## src/rtl/riscv_lsu_pkg.sv

```systemverilog
// Shared types for the load/store unit: access size and FSM state encodings,
// plus the size-legality helper used at request acceptance.
package riscv_lsu_pkg;

    typedef enum logic [1:0] {
        LSU_SIZE_B = 2'b00,
        LSU_SIZE_H = 2'b01,
        LSU_SIZE_W = 2'b10,
        LSU_SIZE_D = 2'b11
    } lsu_size_e;

    localparam int LSU_STATE_LEN = 2;

    typedef enum logic [LSU_STATE_LEN-1:0] {
        LSU_ST_IDLE = 2'b00,
        LSU_ST_BUS  = 2'b01,
        LSU_ST_RESP = 2'b10
    } lsu_state_e;

    // Doubleword does not exist on a 32-bit datapath, and LWU is pointless there
    // because a word already fills the register.
    function automatic logic size_illegal(input lsu_size_e size, input logic zext, input int xlen);
        logic bad;
        bad = 1'b0;
        if (xlen == 32) begin
            bad = (size == LSU_SIZE_D) || ((size == LSU_SIZE_W) && zext);
        end else begin
            bad = 1'b0;
        end
        return bad;
    endfunction

endpackage

```

## src/rtl/riscv_lsu_lane.sv

```systemverilog
// Byte-lane steering for the LSU: builds byte enables and replicated store data,
// and extracts/extends load data. Purely combinational; the same instance serves
// the store path at acceptance and the load path at bus acknowledge.
module riscv_lsu_lane
    import riscv_lsu_pkg::*;
#(
    parameter int XLEN = 32
) (
    input  logic [$clog2(XLEN/8)-1:0] off,
    input  lsu_size_e                 size,
    input  logic                      zext,
    input  logic [XLEN-1:0]           wdata,
    input  logic [XLEN-1:0]           rdata,
    output logic [XLEN/8-1:0]         be,
    output logic [XLEN-1:0]           wdata_lane,
    output logic [XLEN-1:0]           rdata_ext
);

    localparam int NB = XLEN / 8;
    localparam logic [NB-1:0] BE_B = NB'(1'b1);
    localparam logic [NB-1:0] BE_H = NB'(2'b11);
    localparam logic [NB-1:0] BE_W = NB'(4'hF);

    logic [$clog2(XLEN/8)+2:0] shamt_s;
    logic [XLEN-1:0]           shifted_s;
    logic [XLEN-1:0]           mask_s;
    logic                      sign_s;

    // Byte enables: a contiguous group of lanes sized by the access, starting at off.
    always_comb begin
        be = '0;
        case (size)
            LSU_SIZE_B: be = BE_B << off;
            LSU_SIZE_H: be = BE_H << off;
            LSU_SIZE_W: be = BE_W << off;
            LSU_SIZE_D: be = '1;
            default:    be = '0;
        endcase
    end

    // Store data replicated across every lane so whichever lanes are enabled see it.
    always_comb begin
        wdata_lane = '0;
        case (size)
            LSU_SIZE_B: wdata_lane = {NB{wdata[7:0]}};
            LSU_SIZE_H: wdata_lane = {(NB/2){wdata[15:0]}};
            LSU_SIZE_W: wdata_lane = {(NB/4){wdata[31:0]}};
            LSU_SIZE_D: wdata_lane = wdata;
            default:    wdata_lane = '0;
        endcase
    end

    // Load data: shift the addressed lanes down, keep size bits, then fill the
    // upper bits with the size MSB unless zero-extending. A full-width mask leaves
    // nothing to extend, which covers W on 32-bit and D on 64-bit.
    always_comb begin
        shamt_s   = {off, 3'b000};
        shifted_s = rdata >> shamt_s;
        mask_s    = '0;
        sign_s    = 1'b0;
        case (size)
            LSU_SIZE_B: begin
                mask_s = XLEN'(8'hFF);
                sign_s = shifted_s[7];
            end
            LSU_SIZE_H: begin
                mask_s = XLEN'(16'hFFFF);
                sign_s = shifted_s[15];
            end
            LSU_SIZE_W: begin
                mask_s = XLEN'(32'hFFFF_FFFF);
                sign_s = shifted_s[31];
            end
            LSU_SIZE_D: begin
                mask_s = '1;
                sign_s = 1'b0;
            end
            default: begin
                mask_s = '0;
                sign_s = 1'b0;
            end
        endcase
        rdata_ext = (shifted_s & mask_s) | ((sign_s && !zext) ? ~mask_s : '0);
    end

endmodule

```

## src/rtl/riscv_lsu.sv

```systemverilog
// Load/store unit between the execute stage and the io bridge. Accepts one
// access per handshake, drives a wait-state tolerant bus with a timeout, and
// returns extended load data with a one-cycle completion pulse.
// Build option: define LSU_MISALIGN_TRAP_EN to fault misaligned accesses
// instead of silently aligning them down.
module riscv_lsu
    import riscv_lsu_pkg::*;
#(
    parameter int XLEN    = 32,
    parameter int ADDR_W  = 32,
    parameter int TIMEOUT = 255
) (
    input  logic                clk,
    input  logic                rst,
    input  logic                req_valid,
    output logic                req_ready,
    input  logic                req_we,
    input  logic [1:0]          req_size,
    input  logic                req_unsigned,
    input  logic [ADDR_W-1:0]   req_addr,
    input  logic [XLEN-1:0]     req_wdata,
    output logic                resp_valid,
    output logic [XLEN-1:0]     resp_rdata,
    output logic                resp_err,
    output logic                busy,
    output logic                bus_valid,
    output logic                bus_we,
    output logic [ADDR_W-1:0]   bus_addr,
    output logic [XLEN/8-1:0]   bus_be,
    output logic [XLEN-1:0]     bus_wdata,
    input  logic                bus_ack,
    input  logic [XLEN-1:0]     bus_rdata
);

    localparam int NB    = XLEN / 8;
    localparam int OFF_W = $clog2(NB);
    localparam int CNT_W = $clog2(TIMEOUT + 1);
    localparam logic [CNT_W-1:0] CNT_LAST = CNT_W'(TIMEOUT - 1);

    lsu_state_e        state_r;
    logic              req_ready_r;
    logic              we_r;
    lsu_size_e         size_r;
    logic              zext_r;
    logic [OFF_W-1:0]  off_r;
    logic [CNT_W-1:0]  tmo_cnt_r;
    logic              bus_valid_r;
    logic              busy_r;
    logic              bus_we_r;
    logic [ADDR_W-1:0] bus_addr_r;
    logic [NB-1:0]     bus_be_r;
    logic [XLEN-1:0]   bus_wdata_r;
    logic              resp_valid_r;
    logic [XLEN-1:0]   resp_rdata_r;
    logic              resp_err_r;

    lsu_size_e         size_in_s;
    logic [OFF_W-1:0]  off_raw_s;
    logic [OFF_W-1:0]  off_al_s;
    logic              illegal_s;
    logic              misalign_s;
    logic              fault_s;
    logic [OFF_W-1:0]  lane_off_s;
    lsu_size_e         lane_size_s;
    logic              lane_zext_s;
    logic [NB-1:0]     lane_be_s;
    logic [XLEN-1:0]   lane_wdata_s;
    logic [XLEN-1:0]   lane_rdata_s;

    assign size_in_s = lsu_size_e'(req_size);
    assign off_raw_s = req_addr[OFF_W-1:0];
    assign illegal_s = size_illegal(size_in_s, req_unsigned, XLEN);

    // Natural-alignment offset for the requested size (low bits below the size cleared).
    always_comb begin
        off_al_s = off_raw_s;
        case (size_in_s)
            LSU_SIZE_B: off_al_s = off_raw_s;
            LSU_SIZE_H: off_al_s = off_raw_s & ~OFF_W'(2'b01);
            LSU_SIZE_W: off_al_s = off_raw_s & ~OFF_W'(2'b11);
            LSU_SIZE_D: off_al_s = '0;
            default:    off_al_s = '0;
        endcase
    end

`ifdef LSU_MISALIGN_TRAP_EN
    assign misalign_s = (off_al_s != off_raw_s);
`else
    assign misalign_s = 1'b0;
`endif

    assign fault_s = illegal_s || misalign_s;

    // The lane unit sees the live request while idle and the latched access otherwise.
    always_comb begin
        if (state_r == LSU_ST_IDLE) begin
            lane_off_s  = off_al_s;
            lane_size_s = size_in_s;
            lane_zext_s = req_unsigned;
        end else begin
            lane_off_s  = off_r;
            lane_size_s = size_r;
            lane_zext_s = zext_r;
        end
    end

    riscv_lsu_lane #(
        .XLEN (XLEN)
    ) u_lane (
        .off        (lane_off_s),
        .size       (lane_size_s),
        .zext       (lane_zext_s),
        .wdata      (req_wdata),
        .rdata      (bus_rdata),
        .be         (lane_be_s),
        .wdata_lane (lane_wdata_s),
        .rdata_ext  (lane_rdata_s)
    );

    // Access FSM with request latching, timeout counting and all registered outputs.
    always_ff @(posedge clk) begin
        if (rst) begin
            state_r      <= LSU_ST_IDLE;
            req_ready_r  <= 1'b1;
            we_r         <= 1'b0;
            size_r       <= LSU_SIZE_B;
            zext_r       <= 1'b0;
            off_r        <= '0;
            tmo_cnt_r    <= '0;
            bus_valid_r  <= 1'b0;
            busy_r       <= 1'b0;
            bus_we_r     <= 1'b0;
            bus_addr_r   <= '0;
            bus_be_r     <= '0;
            bus_wdata_r  <= '0;
            resp_valid_r <= 1'b0;
            resp_rdata_r <= '0;
            resp_err_r   <= 1'b0;
        end else begin
            case (state_r)
                LSU_ST_IDLE: begin
                    if (req_valid && req_ready_r) begin
                        req_ready_r <= 1'b0;
                        we_r        <= req_we;
                        size_r      <= size_in_s;
                        zext_r      <= req_unsigned;
                        off_r       <= off_al_s;
                        if (fault_s) begin
                            // Faulting access never reaches the bus.
                            state_r      <= LSU_ST_RESP;
                            resp_valid_r <= 1'b1;
                            resp_err_r   <= 1'b1;
                            resp_rdata_r <= '0;
                        end else begin
                            state_r     <= LSU_ST_BUS;
                            bus_valid_r <= 1'b1;
                            busy_r      <= 1'b1;
                            bus_we_r    <= req_we;
                            bus_addr_r  <= {req_addr[ADDR_W-1:OFF_W], OFF_W'(1'b0)};
                            bus_be_r    <= lane_be_s;
                            bus_wdata_r <= lane_wdata_s;
                            tmo_cnt_r   <= '0;
                        end
                    end
                end
                LSU_ST_BUS: begin
                    if (bus_ack) begin
                        // Ack takes priority over a timeout landing in the same cycle.
                        state_r      <= LSU_ST_RESP;
                        bus_valid_r  <= 1'b0;
                        busy_r       <= 1'b0;
                        bus_be_r     <= '0;
                        resp_valid_r <= 1'b1;
                        resp_err_r   <= 1'b0;
                        resp_rdata_r <= we_r ? '0 : lane_rdata_s;
                    end else if (tmo_cnt_r == CNT_LAST) begin
                        state_r      <= LSU_ST_RESP;
                        bus_valid_r  <= 1'b0;
                        busy_r       <= 1'b0;
                        bus_be_r     <= '0;
                        resp_valid_r <= 1'b1;
                        resp_err_r   <= 1'b1;
                        resp_rdata_r <= '0;
                    end else begin
                        tmo_cnt_r <= tmo_cnt_r + CNT_W'(1'b1);
                    end
                end
                LSU_ST_RESP: begin
                    state_r      <= LSU_ST_IDLE;
                    req_ready_r  <= 1'b1;
                    resp_valid_r <= 1'b0;
                    resp_err_r   <= 1'b0;
                    resp_rdata_r <= '0;
                end
                default: begin
                    state_r      <= LSU_ST_IDLE;
                    req_ready_r  <= 1'b1;
                    bus_valid_r  <= 1'b0;
                    busy_r       <= 1'b0;
                    bus_be_r     <= '0;
                    resp_valid_r <= 1'b0;
                    resp_err_r   <= 1'b0;
                    resp_rdata_r <= '0;
                end
            endcase
        end
    end

    assign req_ready  = req_ready_r;
    assign resp_valid = resp_valid_r;
    assign resp_rdata = resp_rdata_r;
    assign resp_err   = resp_err_r;
    assign busy       = busy_r;
    assign bus_valid  = bus_valid_r;
    assign bus_we     = bus_we_r;
    assign bus_addr   = bus_addr_r;
    assign bus_be     = bus_be_r;
    assign bus_wdata  = bus_wdata_r;

endmodule

```

## config.mk

```make
export PLATFORM = ihp-sg13g2
export DESIGN_NAME = riscv_lsu
export DESIGN_NICKNAME = d
export VERILOG_FILES = /design/src/rtl/riscv_lsu_pkg.sv /design/src/rtl/riscv_lsu_lane.sv /design/src/rtl/riscv_lsu.sv
export SDC_FILE = /design/constraint.sdc
export NUM_CORES = 1
export LEC_CHECK = 0
export ABC_AREA = 1
export BUFFER_PORTS_ARGS = -buffer_cell sg13g2_buf_2
export CORE_MARGIN = 22
export CORE_UTILIZATION = 49
export CTS_CLUSTER_DIAMETER = 100
export CTS_CLUSTER_SIZE = 8
export DETAILED_ROUTE_END_ITERATION = 8
export PLACE_DENSITY_LB_ADDON = 0.15
export SYNTH_ARGS = -nofsm -noshare
export SYNTH_HDL_FRONTEND = slang
export SYNTH_SLANG_ARGS = --single-unit
```

## constraint.sdc

```tcl
create_clock -name clk -period 1.9 [get_ports clk]
set_input_delay 0.38 -clock clk [delete_from_list [all_inputs] [get_ports clk]]
set_output_delay 0.38 -clock clk [all_outputs]
set_load 0.01 [all_outputs]
```

==> flow_summary.ini, run 1 <==
[clock_network]
clock_latency_ns = 0.37
clk_path_buf_depth = 3
cts_tree = built
cts_buffers = 49
clkTransAtPathRegs_ns = 0.02
cts_setup_buffers = 0
ctsHtreeMaxLevel = 5
cts_sinks = 119
ctsHoldBuffers = 0
root_buffer = buf_8
cts_resized = 0

[timing]
fin_ws_ns = 0.209
setup_viol = 0
finalCritPeriodShare_pct = 89.0
max_freq_ghz = 0.591
slew_headroom_pct = 85.0
drv_slew = 0
fin_worst_skew_ns = 0.00323
drv_fanout = 1
final.min_clock_period_ns = 1.69
fin_tns_setup_ns = 0
worstMarginPinSlew_ns = 0.376
rsz0062_at_grt = no
timing_hold_violations_final = 0

[hold_path]
hold_path_class = in -> reg

[finish]
regArea_um2 = 5830
final_common_cell = buf_2
multiInputGateArea_um2 = 4300
drive_above_1_share_pct = 25.3
nFillCells = 1114
fin_cells = 1165
layout_common_cells = buf_2, nand2_1, o21ai_1, dfrbpq_1, tiehi
final_util_pct = 70.1
nets = 1262
antennaDiodeCount = 0
syn2layout_area_growth_pct = 39.7

[global_routing]
antenna_found_initial = 0
grt_usage_pct = 9.62
grt_pass1_wl_um = 41500
grt_max_degree = 17
grt_pass1_vias = 6239
grt_overflow_total = 0

[routing]
drt.antenna.violating_nets = 0
wl_um = 27200
first_pass_iters = 5
wire_per_inst_um = 23.4
wl_metal4_um = 634
routed.top_layer = Metal5
wl_metal3_um = 12700
drt_iter0_drc = 320
vias = 5953
wl_metal2_um = 13900
via_per_inst = 5.11
drc_errors = 0

[yosys]
ys_types = 29
synth_top_area_share_pct = 52.5
synth-main-ff-cell = dfrbpq_1
synth_area_leaders = dfrbpq_1, o21ai_1, nand2_1, a21oi_1, inv_1
synth_area_um2 = 11100
synth.avg_cell_area_um2 = 14.8
yosys.area.top_type = dfrbpq_1
synthCells = 753
yosysWarnings = 1
ys_seq_area_share_pct = 52.5
ys_seq_elements = 119

[setup_path]
cp.required_ns = 2.15
crit_type = reg -> reg
cp_max_fo = 8
startpoint_type = register
endpoint_kind = register
worst_ep_arrival_time_ns = 1.94

[die]
row_count = 39
tap_cells = 0
coreArea_um2 = 22100
ioPinCount = 210
die_h_um = 195
dieWidth_um = 195
die_area_um2 = 37900
start_util_pct = 50.2

[outcome]
violations = fanout limit
outcome = finished with violations

[power_and_ir_drop]
power.leakage_uw = 0.515
ir_worst_vdd_mv = 10.1
p_per_area_nw_per_um2 = 526

[place]
dp_slack_ns = 0.129
numPortBuffers = 207
hpwl_um = 21900
dp.cells = 1107
gp_congestion = 0.603

[flow_run]
drv_cap = 0
[synth_stat cells (6+ instances only)]
master / number
nor2b_1: 10
nor2_1: 44
dfrbpq_1: 119
o21ai_1: 121
nor2_2: 6
nand2_1: 129
a22oi_1: 8
buf_2: 7
a21oi_1: 101
buf_1: 35
nand2_2: 24
inv_1: 86
nand3_1: 21
nor3_1: 6
mux2_1: 6
[per-layer routing]
layer | vias to the layer above | track usage, %
Metal2 | 2598 | 23.0
Metal4 | 2 | 0
Metal1 | 3246 | -
Metal3 | 107 | 16.2
Metal5 | - | 0
[critical path, stage by stage (launching register included)]
cell      delay (ns)
dfrbpq_1        0.22
nor2_2          0.16
buf_1           0.17
nand2_1         0.08
nand2_2         0.09
inv_1           0.09
nor2_2          0.14
nand2_1         0.10
nand2_2         0.05
nand3_1         0.08
buf_1           0.22
nand2_1         0.07
nand2_1         0.06
nand2_1         0.04
[stage by stage]
| step | power [uW] | cell area [um^2] | hold WS (ns) |
|---|---|---|---|
| final | 8160 | 15500 | 0.178 |
| after global routing | 8440 | 15500 | 0.159 |
| after CTS | 8180 | 15500 | 0.160 |
| after detailed placement | 4680 | 14000 | 0.280 |
| after global placement | 4670 | 14000 | 0.275 |
| after floorplan | 4300 | 12000 | 0.269 |
[cells by family (layout without fill, tap and decap cells)]
logic type      count (synthesis)  count (layout)  share of synthesized area (%)
compound gates                233             233                           19.3
buf+inv                       141             434                           8.69
other cells                     2             121                          0.131
flops                         119             119                           52.5
simple gates                  252             252                           18.4
mux                             6               6                          0.980
[state kept, by name, summed over array words and instances (netlist names)]
register and count:
tmo_cnt_r 8, size_r 2, zext_r 1, bus_be 4
resp_err 1, resp_rdata 32, resp_valid 1, req_ready 1
off_r 2, bus_addr 30, we_r 1, bus_wdata 32
state_r 2, bus_we 1, busy 1
[final timing paths]
kind | from | end | slack, ns | cells past startpoint
max | state_r[1]$_SDFFE_PP0P_ | resp_rdata[31]$_SDFFE_PP0P_ | 0.21 | 13
min | req_addr[7] | bus_addr[7]$_SDFFE_PP0P_ | 0.18 | 3
max reg2reg | state_r[1]$_SDFFE_PP0P_ | resp_rdata[31]$_SDFFE_PP0P_ | 0.21 | 13
min reg2reg | bus_wdata[0]$_SDFFE_PP0P_ | bus_wdata[0]$_SDFFE_PP0P_ | 0.29 | 2
[where the power goes]
part	switching (uW)	internal [uW]
combinational	590	355
clock	986	2500
sequential	69.3	3650
total	1650	6510
[layout make-up]
class | instances | share of cell area [%]
clock inverters | 9 | 0.316
clock buffers | 49 | 9.69
repair buffers | 285 | 15.8
multi-input cells | 491 | 27.7
flip-flops and latches | 119 | 37.6
tie cells | 121 | 5.66
inverters | 91 | 3.25
(Power assumes the default switching activity.)
==> run 2: changes to the inputs <==
--- a/config.mk
+++ b/config.mk
@@ -7,8 +7,10 @@
 export LEC_CHECK = 0
 export ABC_AREA = 1
 export BUFFER_PORTS_ARGS = -buffer_cell sg13g2_buf_2
-export CORE_MARGIN = 22
-export CORE_UTILIZATION = 49
+export CELL_PAD_IN_SITES_DETAIL_PLACEMENT = 0
+export CELL_PAD_IN_SITES_GLOBAL_PLACEMENT = 1
+export CORE_MARGIN = 20
+export CORE_UTILIZATION = 40
 export CTS_CLUSTER_DIAMETER = 100
 export CTS_CLUSTER_SIZE = 8
 export DETAILED_ROUTE_END_ITERATION = 8
==> run 2 against run 1 <==
- the flow still finishes with violations (fanout limit)
- wire length rose by 4.2%
- sequential power barely moved
- first-iteration DRC count fell by 38%
- final cell count rose by 0.26%
- register-to-register slack improved by 0.04 ns
- non-clock buffer count rose by 3
- combinational power rose by 2%
- sequential share of layout area fell by 0.11 points
- fmax rose by 2.6%
- global-route usage fell by 0.54 points
- via count barely moved
- largest power group unchanged
- highest routed layer is now Metal4
==> flow_summary.ini, run 2 (synthesis results as in run 1) <==
[clock_network]
ctsHtreeMaxLevel = 5
clk_path_buf_depth = 3
clock_latency_ns = 0.37
ctsHoldBuffers = 0
cts_sinks = 119
root_buffer = buf_8
clkTransAtPathRegs_ns = 0.02
cts_buffers = 49
cts_setup_buffers = 0
cts_resized = 0
cts_tree = built

[routing]
wl_metal4_um = 787
first_pass_iters = 4
vias = 5955
wl_metal2_um = 13700
wl_metal3_um = 13900
wl_um = 28400
wire_per_inst_um = 24.3
via_per_inst = 5.10
drt_iter0_drc = 200
drt.antenna.violating_nets = 0
drc_errors = 0

[setup_path]
crit_chain = nor2_2 -> inv_1 -> nand2_1 -> nand2_2 -> inv_2 -> buf_1 -> buf_1 -> a21oi_1 -> o21ai_1 -> o21ai_1 -> o21ai_1
path_delay_family = buffers and inverters
crit_buf_inv = 4
crit_type = reg -> reg
crit_start = state_r[1]$_SDFFE_PP0P_
critPathMostFrequentCell = o21ai_1
reg2reg_depth = 11
startpoint_type = register
cp.required_ns = 2.13
critPathMaxStageDelay_ns = 0.23
r2r-start = state_r[1]$_SDFFE_PP0P_
worst_ep_arrival_time_ns = 1.88
rrSetupSlack_ns = 0.25
endpoint_kind = register
reg2reg_to = resp_rdata[4]$_SDFFE_PP0P_
critical_path.slowest_cell = dfrbpq_1
cp_max_fo = 8

[global_routing]
metal4_usage_pct = 0.0841
grt-busiest-layer = Metal2
grt_max_degree = 17
grt_usage_pct = 9.08
use_metal3_pct = 15.9
grt_pass1_wl_um = 43300
grt_pass1_vias = 6468
antenna_found_initial = 0
grtUsagemetal2_pct = 20.9
grt_overflow_total = 0

[power_and_ir_drop]
p_per_area_nw_per_um2 = 526
total_power_uw = 8180
power.leakage_uw = 0.800
ir_worst_vdd_mv = 9.33

[timing]
final.min_clock_period_ns = 1.65
setup_viol = 0
timing.hold.ws_ns = 0.180
fin_tns_setup_ns = 0
worstMarginPinSlew_ns = 0.362
drv_fanout = 1
timing_hold_violations_final = 0
rsz0062_at_grt = no
drv_slew = 0
slew_headroom_pct = 85.6
fin_worst_skew_ns = 0.00690
finalCritPeriodShare_pct = 86.7
max_freq_ghz = 0.607

[finish]
drive_above_1_share_pct = 25.7
layout_common_cells = buf_2, nand2_1, o21ai_1, dfrbpq_1, tiehi
antennaDiodeCount = 0
nFillCells = 1564
final_common_cell = buf_2
syn2layout_area_growth_pct = 40.1
nets = 1265

[die]
dieWidth_um = 207
start_util_pct = 41.2
tap_cells = 0
coreArea_um2 = 27000
die_area_um2 = 42700
ioPinCount = 210
die_h_um = 207
row_count = 43

[flow_run]
drv_cap = 0

[outcome]
violations = fanout limit
outcome = finished with violations

[hold_path]
worstHoldPathCells = 3
hold_start = req_addr[3]
hold_end = bus_addr[3]$_SDFFE_PP0P_
hold_path_class = in -> reg

[place]
hpwl_um = 23300
numPortBuffers = 207
gp_congestion = 0.589
==> run 2: worst max-delay path by stage <==
stage	endpoint	slack, ns	cells past startpoint
4_1_cts	resp_rdata[20]$_SDFFE_PP0P_	0.20	14
2_1_floorplan	resp_rdata[27]$_SDFFE_PP0P_	0.33	15
6_report	resp_rdata[4]$_SDFFE_PP0P_	0.25	11
5_1_grt	resp_rdata[16]$_SDFFE_PP0P_	0.03	14
3_3_place_gp	resp_rdata[20]$_SDFFE_PP0P_	0.11	14
3_5_place_dp	resp_rdata[20]$_SDFFE_PP0P_	0.09	14
==> run 2: where the power goes <==
group	total, uW	internal [uW]	switching [uW]
Sequential	3720	3650	67.3
Clock	3500	2500	992
Combinational	964	365	598
==> run 2: routing by layer <==
layer | part of all wire, % | vias up
Metal1 | - | 3258
Metal2 | 48 | 2605
Metal3 | 49 | 92
Metal4 | 2.8 | 0
Metal5 | 0 | -
==> run 2: final cells by class <==
cell class                 instances  area, um^2  area share (%)
clock buffer                      49        1500            9.67
clock inverter                     9        49.0           0.315
inverter                          91         504            3.24
multi-input combinational        491        4300            27.6
sequential                       119        5830            37.5
tie                              121         878            5.64
timing repair buffer             288        2490            16.0
==> run 2: metrics by stage <==
| step | instances | setup WS, ns | instance area [um^2] | utilization, % |
|---|---|---|---|---|
| after floorplan | 872 | 0.327 | 12000 | - |
| after global placement | 1110 | 0.109 | 14000 | 51.9 |
| after detailed placement | 1110 | 0.0853 | 14000 | 51.9 |
| after CTS | 1168 | 0.198 | 15600 | 57.6 |
| after global routing | 1168 | 0.0297 | 15600 | 57.6 |
| final | 1168 | 0.252 | 15600 | 57.6 |
==> run 2: worst reg2reg max path: stages (launching register included) <==
cell and delay [ns]:
dfrbpq_1 0.23, nor2_2 0.16, inv_1 0.10, nand2_1 0.09, nand2_2 0.14, inv_2 0.08
buf_1 0.18, buf_1 0.19, a21oi_1 0.09, o21ai_1 0.05, o21ai_1 0.11, o21ai_1 0.11
